$ cat src/rtl/uart_pkg.sv
// Shared UART definitions: default baud divisor, 8N1 frame constants,
// the 2-bit state encoding and a 2-of-3 majority helper. The transmitter can
// reuse the same package.
package uart_pkg;

    localparam int BAUD_DIV_DEFAULT = 1216;

    localparam int   DATA_BITS = 8;
    localparam logic START_LVL = 1'b0;
    localparam logic STOP_LVL  = 1'b1;

    typedef logic [1:0] uart_state_t;

    localparam uart_state_t ST_IDLE  = 2'd0;
    localparam uart_state_t ST_START = 2'd1;
    localparam uart_state_t ST_DATA  = 2'd2;
    localparam uart_state_t ST_STOP  = 2'd3;

    // 2-of-3 majority vote
    function automatic logic majority3(input logic a, input logic b, input logic c);
        return (a & b) | (a & c) | (b & c);
    endfunction

endpackage

$ cat src/rtl/uart_rx_sync.sv
// Front end of the receiver. It brings the asynchronous rxd pin into the clock
// domain, flags falling edges and forms a 3-sample majority vote around the
// sample point. The vote covers the synchronised line one cycle before the
// tick, at the tick and one cycle after, so it is valid in the cycle after the tick.
module uart_rx_sync
    import uart_pkg::*;
#(
    parameter int SYNC_STAGES = 2
)(
    input  logic i_clk,
    input  logic i_rst,
    input  logic i_rxd,
    output logic o_rxd_s,
    output logic o_fall,
    output logic o_vote
);

    logic [SYNC_STAGES-1:0] r_sync;
    logic                   r_rxd_d;
    logic [1:0]             r_hist;

    // Synchroniser chain, edge-detect delay flop and sample history; all idle high
    always_ff @(posedge i_clk) begin
        if (i_rst) begin
            r_sync  <= '1;
            r_rxd_d <= 1'b1;
            r_hist  <= 2'b11;
        end else begin
            r_sync  <= {r_sync[SYNC_STAGES-2:0], i_rxd};
            r_rxd_d <= o_rxd_s;
            r_hist  <= {r_hist[0], o_rxd_s};
        end
    end

    assign o_rxd_s = r_sync[SYNC_STAGES-1];
    assign o_fall  = r_rxd_d & ~o_rxd_s;
    assign o_vote  = majority3(r_hist[1], r_hist[0], o_rxd_s);

endmodule

$ cat src/rtl/uart_rx_module.sv
// 8N1 UART receiver. The receiver synchronises rxd, waits for the start-bit
// centre and samples each bit with a majority vote. It presents the byte
// with a one-cycle rx_flag, or flags a low stop bit with a one-cycle rx_err.
// It returns to IDLE at the stop-bit centre, so frames with no idle time
// between them are still received.
module uart_rx_module
    import uart_pkg::*;
#(
    parameter int BAUD_DIV    = BAUD_DIV_DEFAULT,
    parameter int HALF_DIV    = BAUD_DIV / 2,
    parameter int SYNC_STAGES = 2
)(
    input  logic       i_clk,
    input  logic       i_rst,
    input  logic       i_rxd,
    output logic [7:0] o_rx_data,
    output logic       o_rx_flag,
    output logic       o_rx_err,
    output logic       o_rx_busy
);

    localparam logic [15:0] HALF_LAST = 16'(HALF_DIV - 1);
    localparam logic [15:0] BAUD_LAST = 16'(BAUD_DIV - 1);
    localparam logic [2:0]  LAST_BIT  = 3'(DATA_BITS - 1);

    logic        w_fall;
    logic        w_vote;
    logic        w_rxd_s;
    logic        w_tick;
    uart_state_t r_state;
    uart_state_t w_next_state;
    logic [15:0] r_baud_cnt;
    logic [2:0]  r_bit_idx;
    logic [7:0]  r_shreg;
    logic [7:0]  r_rx_data;
    logic        r_rx_flag;
    logic        r_rx_err;
    logic        r_tick_d;

    uart_rx_sync #(
        .SYNC_STAGES (SYNC_STAGES)
    ) u_sync (
        .i_clk   (i_clk),
        .i_rst   (i_rst),
        .i_rxd   (i_rxd),
        .o_rxd_s (w_rxd_s),
        .o_fall  (w_fall),
        .o_vote  (w_vote)
    );

    // Sample tick: half a bit into START, a full bit period in DATA and STOP
    always_comb begin
        w_tick = 1'b0;
        case (r_state)
            ST_START: w_tick = (r_baud_cnt == HALF_LAST);
            ST_DATA,
            ST_STOP:  w_tick = (r_baud_cnt == BAUD_LAST);
            default:  w_tick = 1'b0;
        endcase
    end

    // State register
    always_ff @(posedge i_clk) begin
        if (i_rst) begin
            r_state <= ST_IDLE;
        end else begin
            r_state <= w_next_state;
        end
    end

    // Next-state logic; decisions are taken on the vote, one cycle after each tick
    always_comb begin
        w_next_state = r_state;
        case (r_state)
            ST_IDLE:  if (w_fall) w_next_state = ST_START;
            ST_START: if (r_tick_d) w_next_state = (w_vote == START_LVL) ? ST_DATA : ST_IDLE;
            ST_DATA:  if (r_tick_d && (r_bit_idx == LAST_BIT)) w_next_state = ST_STOP;
            ST_STOP:  if (r_tick_d) w_next_state = ST_IDLE;
            default:  w_next_state = ST_IDLE;
        endcase
    end

    // Output logic: busy for the whole frame, from start detection to the stop decision
    always_comb begin
        o_rx_busy = 1'b0;
        if (r_state != ST_IDLE) o_rx_busy = 1'b1;
    end

    // Bit timer, data shift register and result strobes. The counter is
    // loaded with 1 when DATA or STOP is entered because the vote cycle
    // has already used one cycle of the new bit. This keeps every sample
    // exactly one bit period after the previous one.
    always_ff @(posedge i_clk) begin
        if (i_rst) begin
            r_baud_cnt <= '0;
            r_bit_idx  <= '0;
            r_shreg    <= '0;
            r_rx_data  <= 8'h00;
            r_rx_flag  <= 1'b0;
            r_rx_err   <= 1'b0;
            r_tick_d   <= 1'b0;
        end else begin
            r_rx_flag <= 1'b0;
            r_rx_err  <= 1'b0;
            r_tick_d  <= w_tick;

            if (w_next_state != r_state) begin
                if ((w_next_state == ST_DATA) || (w_next_state == ST_STOP)) begin
                    r_baud_cnt <= 16'd1;
                end else begin
                    r_baud_cnt <= '0;
                end
            end else if (r_state == ST_IDLE) begin
                r_baud_cnt <= '0;
            end else if (w_tick && (r_state != ST_START)) begin
                r_baud_cnt <= '0;
            end else begin
                r_baud_cnt <= r_baud_cnt + 16'd1;
            end

            if (r_tick_d) begin
                case (r_state)
                    ST_START: begin
                        if (w_vote == START_LVL) r_bit_idx <= '0;
                    end
                    ST_DATA: begin
                        r_shreg   <= {w_vote, r_shreg[7:1]};
                        r_bit_idx <= r_bit_idx + 3'd1;
                    end
                    ST_STOP: begin
                        if (w_vote == STOP_LVL) begin
                            r_rx_data <= r_shreg;
                            r_rx_flag <= 1'b1;
                        end else begin
                            r_rx_err <= 1'b1;
                        end
                    end
                    default: ;
                endcase
            end
        end
    end

    assign o_rx_data = r_rx_data;
    assign o_rx_flag = r_rx_flag;
    assign o_rx_err  = r_rx_err;

endmodule

$ cat config.mk
export PLATFORM = ihp-sg13g2
export DESIGN_NAME = uart_rx_module
export DESIGN_NICKNAME = d
export VERILOG_FILES = /design/src/rtl/uart_pkg.sv /design/src/rtl/uart_rx_sync.sv /design/src/rtl/uart_rx_module.sv
export SDC_FILE = /design/constraint.sdc
export NUM_CORES = 1
export LEC_CHECK = 0
export ABC_AREA = 1
export BUFFER_PORTS_ARGS = -buffer_cell sg13g2_buf_2
export CORE_MARGIN = 22
export CORE_UTILIZATION = 60
export CTS_BUF_LIST = sg13g2_buf_8
export DETAILED_ROUTE_END_ITERATION = 6
export GPL_ROUTABILITY_DRIVEN = 0
export GPL_TIMING_DRIVEN = 0
export PLACE_DENSITY = 0.83
export RECOVER_POWER = 25
export SLEW_MARGIN = 10
export SYNTH_ARGS = -nofsm -noshare
export SYNTH_HDL_FRONTEND = slang
export SYNTH_SLANG_ARGS = --single-unit
$ cat constraint.sdc
create_clock -name i_clk -period 1.5 [get_ports i_clk]
set_input_delay 0.3 -clock i_clk [delete_from_list [all_inputs] [get_ports i_clk]]
set_output_delay 0.3 -clock i_clk [all_outputs]
set_load 0.02 [all_outputs]
$ cat ihp-sg13g2_excerpts/config.mk
# Excerpt of ihp-sg13g2/config.mk
# The design's config.mk overrides what is set with ?=.
export DONT_USE_CELLS += \
sg13g2_lgcp_1 \
sg13g2_sighold \
sg13g2_slgcp_1 \
sg13g2_dfrbp_2
export CORE_MARGIN ?= 17.5
export PLACE_DENSITY ?= 0.65
export MIN_ROUTING_LAYER    ?= Metal2
export MAX_ROUTING_LAYER    ?= Metal5
$ cat ihp-sg13g2_excerpts/tech.lef
# Excerpt of ihp-sg13g2/lef/sg13g2_tech.lef
LAYER Metal1
  TYPE ROUTING ;
  DIRECTION HORIZONTAL ;
  PITCH 0.42 ;
  WIDTH 0.16 ;
END Metal1
LAYER Metal2
  TYPE ROUTING ;
  DIRECTION VERTICAL ;
  PITCH 0.48 ;
  WIDTH 0.20 ;
END Metal2
LAYER Metal3
  TYPE ROUTING ;
  DIRECTION HORIZONTAL ;
  PITCH 0.42 ;
  WIDTH 0.20 ;
END Metal3
LAYER Metal4
  TYPE ROUTING ;
  DIRECTION VERTICAL ;
  PITCH 0.48 ;
  WIDTH 0.20 ;
END Metal4
LAYER Metal5
  TYPE ROUTING ;
  DIRECTION HORIZONTAL ;
  PITCH 0.42 ;
  WIDTH 0.20 ;
END Metal5
# Excerpt of ihp-sg13g2/lef/sg13g2_stdcell.lef
SITE CoreSite
  CLASS CORE ;
  SIZE 0.48 BY 3.78 ;
END CoreSite
$ cat ihp-sg13g2_excerpts/setRC.tcl
# Excerpt of ihp-sg13g2/setRC.tcl
# Resistance in kohm and capacitance in pF, per um of wire. Final timing uses extracted values instead.
set_layer_rc -layer Metal2 -resistance 2.53519E-03 -capacitance 1.69121E-04
set_layer_rc -layer Metal3 -resistance 1.54329E-03 -capacitance 1.82832E-04
set_layer_rc -layer Metal4 -resistance 6.31424E-04 -capacitance 1.66454E-04
set_layer_rc -layer Metal5 -resistance 6.84051E-04 -capacitance 8.57431E-05
set_wire_rc -signal -resistance 2.07259E-03 -capacitance 1.73072E-04
set_wire_rc -clock -resistance 2.48603E-03 -capacitance 1.44812E-04
$ cat ihp-sg13g2_excerpts/cells.lib
/* Parts of the Liberty data used for synthesis and timing (excerpt, values as in the source).
   Cells: for some kinds of gate, the type with the most instances after synthesis (run 1). It also
   covers part of the worst setup path after synthesis (run 1). Delay tables are given for some arcs
   of that path, cut to the rows and columns near its slews and loads. Further tables are examples,
   with their first few index points only. Everything else is left out. */
/* ihp-sg13g2/lib/sg13g2_stdcell_typ_1p20V_25C.lib */
library (sg13g2_stdcell_typ_1p20V_25C) {
  delay_model : table_lookup;
  capacitive_load_unit (1,pf);
  leakage_power_unit : "1pW";
  time_unit : "1ns";
  voltage_unit : "1V";
  nom_temperature : 25;
  nom_voltage : 1.2;
  operating_conditions (sg13g2_stdcell_typ_1p20V_25C) {
    process : 1;
    temperature : 25;
    voltage : 1.2;
  }
  lu_table_template (TIMING_DELAY_7x7ds1) {
    variable_1 : input_net_transition;
    variable_2 : total_output_net_capacitance;
  }
  power_lut_template (passive_POWER_7x1ds1) {
    variable_1 : input_transition_time;
  }
  cell (sg13g2_a21oi_1) {
    area : 9.072;
    cell_leakage_power : 114.477;
    pin (Y) {
      direction : "output";
      function : "!((A1*A2)+B1)";
    }
    pin (A1) {
      direction : "input";
      capacitance : 0.00301392;
      rise_capacitance : 0.00298592;
      fall_capacitance : 0.00304192;
    }
    pin (A2) {
      direction : "input";
      capacitance : 0.00304949;
      rise_capacitance : 0.00309582;
      fall_capacitance : 0.00300316;
    }
    pin (B1) {
      direction : "input";
      capacitance : 0.00287829;
      rise_capacitance : 0.0029488;
      fall_capacitance : 0.00280779;
    }
  }
  cell (sg13g2_dfrbpq_1) {
    area : 48.9888;
    cell_leakage_power : 510.516;
    pin (Q) {
      direction : "output";
      function : "IQ";
      timing () {
        related_pin : "CLK";
        timing_sense : non_unate;
        timing_type : rising_edge;
        cell_rise (TIMING_DELAY_7x7ds1) {
          index_1 ("0.0186, 0.0966");
          index_2 ("0.001, 0.0234, 0.039");
          values ( \
            "0.156312, 0.221556, 0.264872", \
            "0.193883, 0.259702, 0.303134" \
          );
        }
      }
    }
    pin (CLK) {
      direction : "input";
      capacitance : 0.00276968;
      rise_capacitance : 0.00296935;
      fall_capacitance : 0.00253673;
      internal_power () {
        rise_power (passive_POWER_7x1ds1) {
          index_1 ("0.0186, 0.0966, 0.174");
          values ( \
            "0.0110468, 0.0106605, 0.0106869" \
          );
        }
      }
    }
    pin (D) {
      direction : "input";
      capacitance : 0.00141962;
      rise_capacitance : 0.00140953;
      fall_capacitance : 0.00142972;
    }
    pin (RESET_B) {
      direction : "input";
      capacitance : 0.00508666;
      rise_capacitance : 0.00509659;
      fall_capacitance : 0.00507838;
    }
    ff (IQ,IQN) {
      clear : "RESET_B'";
      clocked_on : "CLK";
      next_state : "D";
    }
  }
  cell (sg13g2_inv_1) {
    area : 5.4432;
    cell_leakage_power : 63.0032;
    pin (Y) {
      direction : "output";
      function : "!(A)";
    }
    pin (A) {
      direction : "input";
      capacitance : 0.00286745;
      rise_capacitance : 0.0029192;
      fall_capacitance : 0.00281571;
    }
  }
  cell (sg13g2_nand2_2) {
    area : 10.8864;
    pin (Y) {
      direction : "output";
      function : "!(A*B)";
      timing () {
        related_pin : "A";
        timing_sense : negative_unate;
        timing_type : combinational;
        cell_fall (TIMING_DELAY_7x7ds1) {
          index_1 ("0.0186, 0.0966, 0.174, 0.3294");
          index_2 ("0.001, 0.0468");
          values ( \
            "0.027759, 0.128487", \
            "0.0486642, 0.169885", \
            "0.0604594, 0.205843", \
            "0.0763355, 0.262417" \
          );
        }
      }
    }
    pin (A) {
      direction : "input";
      capacitance : 0.00559162;
      rise_capacitance : 0.00568422;
      fall_capacitance : 0.00549903;
    }
    pin (B) {
      direction : "input";
      capacitance : 0.00571313;
      rise_capacitance : 0.00595231;
      fall_capacitance : 0.00547395;
    }
  }
  cell (sg13g2_nand2b_2) {
    area : 14.5152;
    pin (Y) {
      direction : "output";
      function : "!(!A_N*B)";
      timing () {
        related_pin : "B";
        timing_sense : negative_unate;
        timing_type : combinational;
        cell_rise (TIMING_DELAY_7x7ds1) {
          index_1 ("0.0186, 0.0966, 0.174");
          index_2 ("0.001, 0.0468");
          values ( \
            "0.0202435, 0.0865096", \
            "0.0386663, 0.129232", \
            "0.0476274, 0.162803" \
          );
        }
      }
    }
    pin (A_N) {
      direction : "input";
      capacitance : 0.00219968;
      rise_capacitance : 0.00223209;
      fall_capacitance : 0.00216728;
    }
    pin (B) {
      direction : "input";
      capacitance : 0.00561566;
      rise_capacitance : 0.00570838;
      fall_capacitance : 0.00552294;
    }
  }
  cell (sg13g2_nand4_1) {
    area : 10.8864;
    pin (Y) {
      direction : "output";
      function : "!(A*B*C*D)";
      timing () {
        related_pin : "A";
        timing_sense : negative_unate;
        timing_type : combinational;
        cell_fall (TIMING_DELAY_7x7ds1) {
          index_1 ("0.0186, 0.0966, 0.174");
          index_2 ("0.001, 0.0234, 0.039");
          values ( \
            "0.0571422, 0.23621, 0.358715", \
            "0.0832838, 0.269501, 0.392465", \
            "0.101703, 0.302745, 0.426483" \
          );
        }
      }
    }
    pin (A) {
      direction : "input";
      capacitance : 0.00287103;
      rise_capacitance : 0.00290247;
      fall_capacitance : 0.00283958;
    }
    pin (B) {
      direction : "input";
      capacitance : 0.00301034;
      rise_capacitance : 0.00310698;
      fall_capacitance : 0.00291369;
    }
    pin (C) {
      direction : "input";
      capacitance : 0.00302907;
      rise_capacitance : 0.00313842;
      fall_capacitance : 0.00291972;
    }
    pin (D) {
      direction : "input";
      capacitance : 0.00299934;
      rise_capacitance : 0.00312127;
      fall_capacitance : 0.00287742;
    }
  }
  cell (sg13g2_nor2_1) {
    area : 7.2576;
    cell_leakage_power : 82.9235;
    pin (Y) {
      direction : "output";
      function : "!(A+B)";
    }
    pin (A) {
      direction : "input";
      capacitance : 0.00304068;
      rise_capacitance : 0.00301218;
      fall_capacitance : 0.00306918;
    }
    pin (B) {
      direction : "input";
      capacitance : 0.00291906;
      rise_capacitance : 0.00299277;
      fall_capacitance : 0.00284534;
    }
  }
  cell (sg13g2_nor2b_2) {
    area : 12.7008;
    pin (Y) {
      direction : "output";
      function : "!(A+!B_N)";
      timing () {
        related_pin : "B_N";
        timing_sense : positive_unate;
        timing_type : combinational;
        cell_rise (TIMING_DELAY_7x7ds1) {
          index_1 ("0.0186, 0.0966");
          index_2 ("0.001, 0.0468");
          values ( \
            "0.0785573, 0.213982", \
            "0.116584, 0.252127" \
          );
        }
      }
    }
    pin (A) {
      direction : "input";
      capacitance : 0.00567165;
      rise_capacitance : 0.00582798;
      fall_capacitance : 0.00551533;
    }
    pin (B_N) {
      direction : "input";
      capacitance : 0.00268047;
      rise_capacitance : 0.00272502;
      fall_capacitance : 0.00263592;
    }
  }
  cell (sg13g2_o21ai_1) {
    area : 9.072;
    cell_leakage_power : 126.64;
    pin (Y) {
      direction : "output";
      function : "!((A1+A2)*B1)";
    }
    pin (A1) {
      direction : "input";
      capacitance : 0.00337155;
      rise_capacitance : 0.00346418;
      fall_capacitance : 0.00327892;
    }
    pin (A2) {
      direction : "input";
      capacitance : 0.0033406;
      rise_capacitance : 0.00352754;
      fall_capacitance : 0.00315366;
    }
    pin (B1) {
      direction : "input";
      capacitance : 0.00320963;
      rise_capacitance : 0.00329962;
      fall_capacitance : 0.00311964;
    }
  }
}
# Word level (Yosys, flattened, before mapping)
# Cells that the tools add are included.
[classes]
mux = 16
bitwise_logic = 9
addsub = 2
reduce_logical = 11
n_eq_ne = 11
[op_table]
columns = ["op", "n"]
rows = [
  ["16-bit 2-to-1 mux", 3],
  ["16-bit by 1-bit adder with 16-bit output (second input constant)", 1],
  ["16-bit by 10-bit == test with 1-bit output (second input constant)", 1],
  ["16-bit by 11-bit == test with 1-bit output (second input constant)", 1],
  ["2-bit 2-to-1 mux", 5],
  ["2-bit == test (second input constant)", 4],
  ["2-bit case mux with 4 select lines", 1],
  ["3-bit case mux with 2 select lines", 1],
  ["3-bit AND reduction", 2],
  ["1-bit AND", 4],
  ["1-bit 2-to-1 mux", 4],
  ["2-bit nonzero test", 2],
  ["3-bit by 1-bit adder with 3-bit output (second input constant)", 1],
  ["3-bit == test (second input constant)", 1],
  ["3-bit 2-to-1 mux", 1],
  ["1-bit inverter", 3],
  ["3-bit OR reduction", 1],
  ["2-bit by 1-bit == test with 1-bit output (second input constant)", 1],
  ["1-bit logical AND", 2],
  ["2-bit logical NOT", 1],
  ["2-bit by 1-bit != test with 1-bit output (second input constant)", 1],
  ["2-bit != test", 1],
  ["2-bit != test (second input constant)", 1],
  ["1-bit bitwise OR", 2],
  ["other kinds (4)", 4],
]
[totals]
in_bits = 3
output_inout_bits = 11
word_cells = 60
reg_bits = 45

# Depth between registers and ports, before layout
# Gate-level depths: netlist (run 1).
[logic_depth]
ltp_word = 10
mapped_depth = 12
ltp_nobuf = 11

# Hierarchy
# A second synthesis (run 1) with hierarchy kept.
[unflattened]
hier_cells = 217
area_unflattened_um2 = 3574.3
[modules_own_cells]
columns = ["module", "n_inst", "area_per_inst_um2", "cells_per_inst"]
rows = [
  ["uart_rx_module", 1, 3282.2, 202],
  ["uart_rx_sync", 1, 292.1, 15],
]

# Worst setup path after synthesis (run 1)
# No wires, ideal clock.
[synth_timing]
path_kind = "register to register"
from = "reg r_baud_cnt[0]"
to = "reg r_baud_cnt[15]"
arrival_time_ns = 1.168
period_less_slack_ns = 1.287
setup_slack_ns = 0.213
n_path_buf = 0
stages_incl_launch_ff = 10
required_time_ns = 1.381
cell_sequence = "dfrbpq_1 nand2_2 nor3_2 nand4_1 nor3_2 nand3_1 nor3_2 nand2_2 nand2b_2 nor2b_2"
[synth_via]
elab_chain_cells = 6
elab_cells_between_ends = 8
classes_between = "1 x add/sub; 2 x eq/ne; 4 x mux; 1 x reduce/logical"
[synth_rtl]
columns = ["element", "line_no", "text"]
rows = [
  ["start, declared", "uart_rx_module.sv:32", "logic [15:0] r_baud_cnt;"],
  ["start signal, assigned", "uart_rx_module.sv:118", "r_baud_cnt <= r_baud_cnt + 16'd1;"],
  ["branches (longest 3 deep; another with 16-bit by 1-bit adder with 16-bit output)", "n/a", ""],
  ["16-bit 2-to-1 mux *", "uart_rx_module.sv:115", "end else if (w_tick && (r_state != ST_START)) begin"],
  ["16-bit 2-to-1 mux *", "uart_rx_module.sv:113", "end else if (r_state == ST_IDLE) begin"],
  ["16-bit 2-to-1 mux *", "uart_rx_module.sv:107", "if (w_next_state != r_state) begin"],
]
# Every way passes the cells marked *.
# A chain may end at the register's enable or synchronous reset.

# Worst setup path in the final report (run 1)
# Ends and elaborated chain as after synthesis.

# Cells and area after synthesis (run 1), for the excerpt's cell types
[synth_cells_by_type]
columns = ["cell", "n", "total_area_um2"]
rows = [
  ["dfrbpq_1", 44, 2155.5],
  ["inv_1", 38, 206.8],
  ["nor2_1", 28, 203.2],
  ["o21ai_1", 23, 208.7],
  ["a21oi_1", 18, 163.3],
  ["nand2_2", 2, 21.8],
  ["nand2b_2", 1, 14.5],
  ["nor2b_2", 1, 12.7],
  ["nand4_1", 1, 10.9],
  ["other types (15)", 62, 557.0],
  ["all cells", 218, 3554.4],
]

# Slew, load and delay along the worst setup path after synthesis (run 1)
# No wires, ideal clock.
[synth_launch]
path_kind = "register to register"
launch_clk_at_ns = 0.0000
[synth_arcs]
columns = ["cell", "arc", "edges", "input_slew_ns", "fanout", "output_load_pF", "cell_delay_ns"]
rows = [
  ["dfrbpq_1", "CLK->Q", "rise->rise", 0.0000, 3, 0.0122, 0.1798],
  ["nand2_2", "A->Y", "rise->fall", 0.0600, 3, 0.0111, 0.0634],
  ["nor3_2", "C->Y", "fall->rise", 0.0517, 4, 0.0118, 0.1056],
  ["nand4_1", "A->Y", "rise->fall", 0.1131, 4, 0.0139, 0.1963],
  ["nor3_2", "C->Y", "fall->rise", 0.1928, 4, 0.0118, 0.1415],
  ["nand3_1", "A->Y", "rise->fall", 0.1324, 3, 0.0111, 0.1472],
  ["nor3_2", "C->Y", "fall->rise", 0.1284, 4, 0.0151, 0.1433],
  ["nand2_2", "A->Y", "rise->fall", 0.1427, 2, 0.0078, 0.0757],
  ["nand2b_2", "B->Y", "fall->rise", 0.0562, 1, 0.0027, 0.0321],
  ["nor2b_2", "B_N->Y", "rise->rise", 0.0248, 1, 0.0014, 0.0828],
]
[synth_path_end]
arrival_time_ns = 1.1676
required_time_ns = 1.3808
setup_slack_ns = 0.2132

==> results of run 1 <==
## where the power goes
group / total [mW] / switching, mW / internal, mW
logic: 0.0422 / 0.0317 / 0.0105
registers: 1.59 / 0.00230 / 1.58
clock network: 0.735 / 0.287 / 0.448
total: 2.36 / 0.321 / 2.04
## placed cells by master, fill, tap and decap left out, types with 4 or more instances in the layout
cell / n
nor3_2: 5
dfrbpq_1: 42
nor2_1: 26
buf_1: 27
nand2_1: 14
nor3_1: 19
buf_8: 9
o21ai_1: 23
a21oi_1: 18
tiehi: 44
buf_2: 4
inv_1: 41
## timing repair
item                       in CTS  in global routing
pin swaps                       1                  6
gates resized for setup         3                  6
setup endpoints to repair       9                 11
setup buffers                   1                  7
## stage by stage
step           instance area (um2)  instances  worst slack, ps  utilization  hold WS (ps)
6_report                      4326        300            55.83       0.7450         276.8
3_5_place_dp                  4021        279           -107.8       0.6925         271.8
3_3_place_gp                  3984        274            10.03       0.6863         260.1
4_1_cts                       4275        293            23.14       0.7363         265.3
5_1_grt                       4326        300           -38.83       0.7450         286.5
2_1_floorplan                 3866        261            213.2            -         252.6
## cells by family (layout without fill, tap and decap cells)
kind of cell,after synthesis,after routing,synth area share
and+or+nand+nor,87,87,0.2129
buffers and inverters,44,83,0.07096
other,1,44,0.002042
AOI/OAI and AO/OA,42,42,0.1077
DFF,44,44,0.6064
## cell type report
cell class              instances  area, um2
plain buffers                   5      38.10
clock buffers                   9      212.3
clock inverters                 4      21.77
fillers                       271       1481
inverters                      39      215.9
multi-input cells             129       1165
flip-flops and latches         44       2159
tie cells                      44      319.3
repair buffers                 26      194.1
## state kept, by name, indices dropped and copies added, names as in the netlist, 2 cells and up
signal and count:
u_sync.r_sync 2, r_shreg 8, r_bit_idx 3, r_baud_cnt 16
r_state 2, u_sync.r_hist 2, o_rx_data 8
## critical path: cells and delay by family, from the launching register on
kind	cells	cell delay, ps
and+or+nand+nor	9	1140
DFF	1	200
## routing by layer
layer | up-vias | routed length [um] | global-route usage
Metal3 | 31 | 1883 | 0.07180
Metal5 | - | 0 | 0
Metal4 | 0 | 159 | 0.001345
Metal1 | 853 | - | -
Metal2 | 613 | 2885 | 0.1345
## path summary, 6_finish.rpt
check                                       from               end  slack [ps]  depth (start not counted)
worst min register to register  u_sync.r_sync[0]  u_sync.r_sync[1]         280                          1
worst max-delay path               r_baud_cnt[0]    r_baud_cnt[15]          60                          9
worst min-delay path            u_sync.r_sync[0]  u_sync.r_sync[1]         280                          1
worst max register to register     r_baud_cnt[0]    r_baud_cnt[15]          60                          9
==> run metrics, run 1 <==
status finished clean; Via Count 1,497; gr ovfl total 0; Worst Setup Start Kind register; width of the die 121.0 um; Final Hold Viols 0; PnR Total Power 2.363 mW; CTS tree done; Buffers on Ports 13; Setup CP Type reg2reg; WL/cell 16.43 um; clock buffer depth 2; DR pass1 iterations 4; die area 14,630 um2; tap cells 0; RSZ-0062 raised after global routing true; fmax 692.4 MHz; vias in the first global route around 1,400; register area share after synthesis 0.6064; Mapped Cells between 200 and 250; IO Pins 14; Die Height 121.0 um; period utilisation layout 0.9628; Power Dens Cells 546.4 nW/um2; clk root buf buf_8; worst-skew pair later-pin latency 170 ps; Yosys reg bits 44; Initial Util 0.6122; Max stage delay cell, worst path dfrbpq_2; Crit path top cell by count nor3_2; maximum VDD drop about 4500 uV; Reg clk slew, reported paths 30 ps; most common cell in the netlist dfrbpq_1; 1st-iter DRT viols 72; worst slew pin tran 193.2 ps; Mapped Area ~3600 um2; main area contributors after synthesis dfrbpq_1 61%, o21ai_1 5.9%, inv_1 5.8%; CP Cell Sequence nand2_2, nor3_2, nand4_1, nor3_2, nand3_1, nor3_2, nand2_2, nand2b_2, nor2b_2; DRC violations left 0; fin. max-slew vios 0; Synth top cells by count 44 x dfrbpq_1, 38 x inv_1, 28 x nor2_1; Core Area 5806 um2; post-detail-place hpwl 3744 um; Site Rows 20; clock skew 2.690 ps; Yosys top cell area share 0.6064; critical path required time 1550 ps; clk sinks 44; CTS buffer count 9; post-synth top area cell dfrbpq_1; Yosys Warn Count 1; CTS H-Tree Depth 3; element type at the critical path end register; Final #Nets 301; critical path arrival between 1000 and 1500 ps; TNS Setup 0 ps; Routed Antenna Nets 0; largest net degree at the start of global routing 9; Final min period 1444 ps; # hold bufs at CTS 0; Lkg Pwr 111.1 nW; gr usage total 0.04977; Worst slew margin 0.9229; Area Growth Syn to Fin 21.69%; final wirelength 4928 um; MaxCap Viol Count 0; setup violators final 0; first-pass GRT wire length 7977 um; max-fanout violation count 0; ys flop type dfrbpq_1; share of layout cells above drive strength 1 0.09667; initial antenna violation count 0; Worst path max stage delay 200 ps; diode count 0; HP Class reg2reg; Vias/cell 4.990; CP Max Fanout 4; Post-Synthesis Mean Instance Area 16.30 um2; count of different cell masters after synthesis 24
(Power assumes the default switching activity.)
==> run 2, diff against run 1 <==
- BUFFER_PORTS_ARGS: -buffer_cell sg13g2_buf_2 -> -buffer_cell sg13g2_buf_4
- SYNTH_HIERARCHICAL: unset -> 1
==> run 2 against run 1 <==
Global-route usage is 0.84 points higher; critical path type unchanged; clock power hardly changed; largest power group unchanged; fmax hardly changed.
==> run metrics, run 2 <==
status finished clean; Placed Area ~4000 um2; Setup CP Type reg2reg; clock skew 2.711 ps; CTS buffer count 9; MaxCap Viol Count 0; most common cell in the netlist dfrbpq_1; DRC violations left 0; gr usage total 0.05816; Final Hold Viols 0; initial antenna violation count 0; Final #Nets 310; Yosys Warn Count 4; Biggest register r_baud_cnt; worst slew pin tran 196.8 ps; clk root buf buf_8; Final Cell Area 4469 um2; WL/cell 18.91 um; post-synth top area cell dfrbpq_1; CTS tree done; final wirelength roughly 5800 um; width of the die 121.2 um; Worst Setup Start Kind register; share of layout cells above drive strength 1 0.1230; final worst setup slack 56.08 ps; worst-skew pair later-pin latency 170 ps; Reg clk slew, reported paths 30 ps; die area 14,690 um2; first-pass GRT wire length 9237 um; Non-Filler Instances 309; Yosys reg bits 44; hold slack between 200 and 300 ps; clk sinks 44; vias in the first global route around 1,600; fin. max-slew vios 0; worst slack, placed -282.0 ps; most frequent cells in the layout 44 x tiehi, 43 x dfrbpq_1, 42 x inv_1; final core utilization 0.7697; Buffers on Ports 13; critical path required time between 1500 and 2000 ps; setup violators final 0; # hold bufs at CTS 0; element type at the critical path end register; Synth top cells by count 44 x dfrbpq_1, 39 x inv_1, 32 x nor2_1; Vias/cell 5.340; post-detail-place hpwl ~4200 um; largest net degree at the start of global routing 9; register area share after synthesis 0.6031; fmax 692.6 MHz; clock buffer depth 2; tap cells 0; Area Growth Syn to Fin 25.03%; period utilisation layout 0.9626; Routed Antenna Nets 0; HP Class reg2reg; diode count 0; Power Dens Cells 529.7 nW/um2; Lkg Pwr roughly 110 nW; Mapped Area 3574 um2; Initial Util 0.6156; Worst slew margin 0.9215; TNS Setup 0 ps; Post-Synthesis Mean Instance Area 16.47 um2; # fillers 249; Die Height 121.2 um; Site Rows 20; Mapped Cells 217; Post-Place Cells 278; Yosys top cell area share 0.6031; max reg flops 16; max-fanout violation count 0; CP Max Fanout 4; DR pass1 iterations 4; count of different cell masters after synthesis 25; ys flop type dfrbpq_1; CTS H-Tree Depth 3; maximum VDD drop 9222 uV; Core Area 5806 um2; IO Pins 14; Final min period 1444 ps; gr ovfl total 0; 1st-iter DRT viols 66; PnR Total Power 2.367 mW; most common cell after layout, fill and taps aside tiehi; critical path arrival roughly 1500 ps; Via Count 1,650; main area contributors after synthesis dfrbpq_1 60%, nor2_1 6.5%, inv_1 5.9%
run 2: changes by cell type after synthesis, moves of 2 or more:
cell     before  now
o21ai_1      23   21
a21oi_1      18   20
nor2b_1       3    1
nand3_1       3    5
nor4_1        1    5
nor2_1       28   32
and2_1        3    0
nand2_1      15    7
nor3_1       21   14
run 2: cells by family after synthesis:
| family | count (synthesis) | synth area share |
|---|---|---|
| AOI/OAI and AO/OA | 45 | 0.1177 |
| buffers and inverters | 46 | 0.07411 |
| DFF | 44 | 0.6031 |
| other | 2 | 0.004061 |
| and+or+nand+nor | 80 | 0.2010 |
run 2: final cells by class:
class / count / area (um2) / share of cell area
plain buffers: 5 / 38.10 / 0.008526
flip-flops and latches: 44 / 2157 / 0.4827
inverters: 41 / 232.2 / 0.05197
clock buffers: 9 / 212.3 / 0.04750
clock inverters: 4 / 21.77 / 0.004872
tie cells: 44 / 319.3 / 0.07146
repair buffers: 37 / 313.9 / 0.07024
multi-input cells: 125 / 1174 / 0.2627
run 2: critical path, stage by stage, from the launching register on:
cell and delay (ps):
dfrbpq_1 210, nand2_2 80, nor3_2 160, nand4_1 170, nor3_2 120, nand4_1 110
buf_2 120, buf_1 70, nor2_1 110, nor2_1 70, nor3_1 100
run 2: where the power goes:
part	internal [mW]	switching (mW)	total, mW
logic	0.0139	0.0347	0.0486
clock network	0.448	0.284	0.732
registers	1.58	0.00301	1.59
total	2.05	0.321	2.37
run 2: repair_timing:
action,CTS,global route
endpoints found under the setup margin,13,14
gates cloned,0,0
setup buffers,11,7
pin swaps,5,11
resized for setup,5,11
run 2: layer usage:
metal / track usage / part of all wire / wire [um] / up-vias
Metal1: - / - / - / 885
Metal2: 0.1754 / 0.59 / 3450 / 693
Metal3: 0.07004 / 0.35 / 2044 / 72
Metal4: 0.002008 / 0.060 / 349 / 0
Metal5: 0 / 0 / 0 / -
run 2: worst paths after layout:
check / start / slack [ps] / endpoint / depth (start not counted)
setup / recovery: r_baud_cnt[0] / 60 / r_baud_cnt[13] / 10
hold / removal: u_sync/r_sync[0] / 270 / u_sync/r_sync[1] / 1
setup reg to reg: r_baud_cnt[0] / 60 / r_baud_cnt[13] / 10
hold reg to reg: u_sync/r_sync[0] / 270 / u_sync/r_sync[1] / 1
==> run 3, diff against run 2 <==
- ABC_AREA: 1 -> 0
- CORE_UTILIZATION: 60 -> 61
==> run 3 against run 2 <==
Core utilization is 0.33 points lower; clock power is 1% lower; wire length is 3.5% lower; global-route usage is 0.30 points lower; first-iteration DRC count is 45% higher; final cell count is 1.9% lower; die area is 4.0% higher; design area is 2.7% higher; sequential cell count stayed put; total power is 0.38% lower; fmax is 1.8% higher; sequential power hardly changed; critical path type unchanged; largest cell class unchanged.
==> run metrics, run 3 <==
ys flop type dfrbpq_1; Mapped Cells 225; Vias/cell between 5 and 6; Final #Nets 304; Final min period 1419 ps; critical path required time 1550 ps; post-synth top area cell dfrbpq_1; Lkg Pwr 107.3 nW; first-pass GRT wire length 9648 um; diode count 0; period utilisation layout 0.9458; setup violators final 0; worst slack, placed 87.18 ps; # resized after CTS 0; Yosys reg bits 44; CTS H-Tree Depth 3; 1st-iter DRT viols 96; final worst setup slack about 81 ps; register area share after synthesis 0.5583; max-fanout violation count 0; gr usage total 0.05511; max reg flops 16; clock buffer depth 2; Initial Util 0.6448; DR pass1 iterations 4; main area contributors after synthesis dfrbpq_1 56%, nand2_1 8.1%, a21oi_1 4.7%; critical path arrival roughly 1500 ps; HP Class reg2reg; gr ovfl total 0; fmax just over 700 MHz; die area 15,270 um2; Area Growth Syn to Fin 18.84%; Setup CP Type reg2reg; RSZ-0062 raised after global routing false; WL/cell 18.60 um; Post-Synthesis Mean Instance Area 17.16 um2; worst slew pin tran between 300 and 400 ps; Die Height 123.6 um; largest net degree at the start of global routing 9; Final Hold Viols 0; # hold bufs at CTS 0; width of the die 123.6 um; Worst slew margin 0.8713; # fillers 269; most common cell in the netlist dfrbpq_1; Mapped Area 3861 um2; Reg clk slew, reported paths 30 ps; tap cells 0; share of layout cells above drive strength 1 0.06931; CTS buffer count 9; Buffers on Ports 13; Via Count 1,619; maximum VDD drop 4336 uV; CTS tree done; element type at the critical path end register; Yosys top cell area share 0.5583; IO Pins 14; initial antenna violation count 0; most frequent cells in the layout 44 x dfrbpq_1, 44 x tiehi, 43 x nand2_1; DRC violations left 0; vias in the first global route 1,656; status finished clean; CP Max Fanout 8; Biggest register r_baud_cnt; count of different cell masters after synthesis 28; clk root buf buf_8; worst-skew pair later-pin latency 170 ps; Yosys Warn Count 4; clk sinks 44; Power Dens Cells about 510 nW/um2; Routed Antenna Nets 0; TNS Setup 0 ps; Core Area 5988 um2; Synth top cells by count 44 x dfrbpq_1, 43 x nand2_1, 20 x a21oi_1; setup bufs post-CTS 0; Site Rows 20; MaxCap Viol Count 0; fin. max-slew vios 0; Worst Setup Start Kind register; clock skew roughly 2.6 ps; final wirelength 5637 um; post-detail-place hpwl about 4300 um
run 3: logic make-up (layout without fill, tap and decap cells):
| logic type | Yosys count | after routing | share of synthesized area |
|---|---|---|---|
| and+or+nand+nor | 114 | 114 | 0.2585 |
| DFF | 44 | 44 | 0.5583 |
| AOI/OAI and AO/OA | 25 | 25 | 0.06343 |
| buffers and inverters | 21 | 57 | 0.04182 |
| xor gates and xnor gates | 16 | 16 | 0.06015 |
| muxes | 3 | 3 | 0.01410 |
| other | 2 | 44 | 0.003759 |
run 3: layout make-up:
class                           count  area, um2  share of cell area
Sequential cell                    44       2156              0.4698
Multi-Input combinational cell    158       1530              0.3333
Tie cell                           44      319.3             0.06959
Clock buffer                        9      212.3             0.04626
Timing Repair Buffer               23      188.7             0.04112
Buffer                             11      107.1             0.02333
Inverter                           10      54.43             0.01186
Clock inverter                      4      21.77            0.004745
run 3: routing by layer:
metal | track usage | part of all wire | wire length (um)
Metal2 | 0.1444 | 0.54 | 3063
Metal5 | 0 | 0 | 0
Metal3 | 0.08362 | 0.44 | 2460
Metal4 | 0 | 0.020 | 113
run 3: path summary, 6_finish.rpt:
path,from,to,slack [ps],cells after the start
worst min-delay path,o_rx_data[1],o_rx_data[1],290,2
worst max-delay path,r_state[0],r_baud_cnt[15],80,9
worst min register to register,o_rx_data[1],o_rx_data[1],290,2
worst max register to register,r_state[0],r_baud_cnt[15],80,9
run 3: power by group:
part,internal (mW),switching (mW)
clock network,0.448,0.277
registers,1.58,0.00264
logic,0.0141,0.0327
total,2.05,0.312
run 3: critical path, cell delays in order, from the launching register on:
cell and delay (ps):
dfrbpq_1 170, buf_4 70, buf_1 140, inv_1 150, nand2_1 90, a221oi_1 160, buf_2 130, buf_4 100
buf_1 150, and2_1 120
run 3: per-stage QoR:
step                      hold slack [ps]  utilization  std cells  power (mW)  instance area [um2]
after CTS                           298.0       0.7785        303       2.379                 4661
after global placement              273.0       0.7273        280       1.642                 4355
after detailed placement            286.3       0.7394        290       1.645                 4427
final                               290.7       0.7664        303       2.358                 4589
after global routing                296.0       0.7664        303       2.431                 4589
after floorplan                     266.4            -        267       1.631                 4166
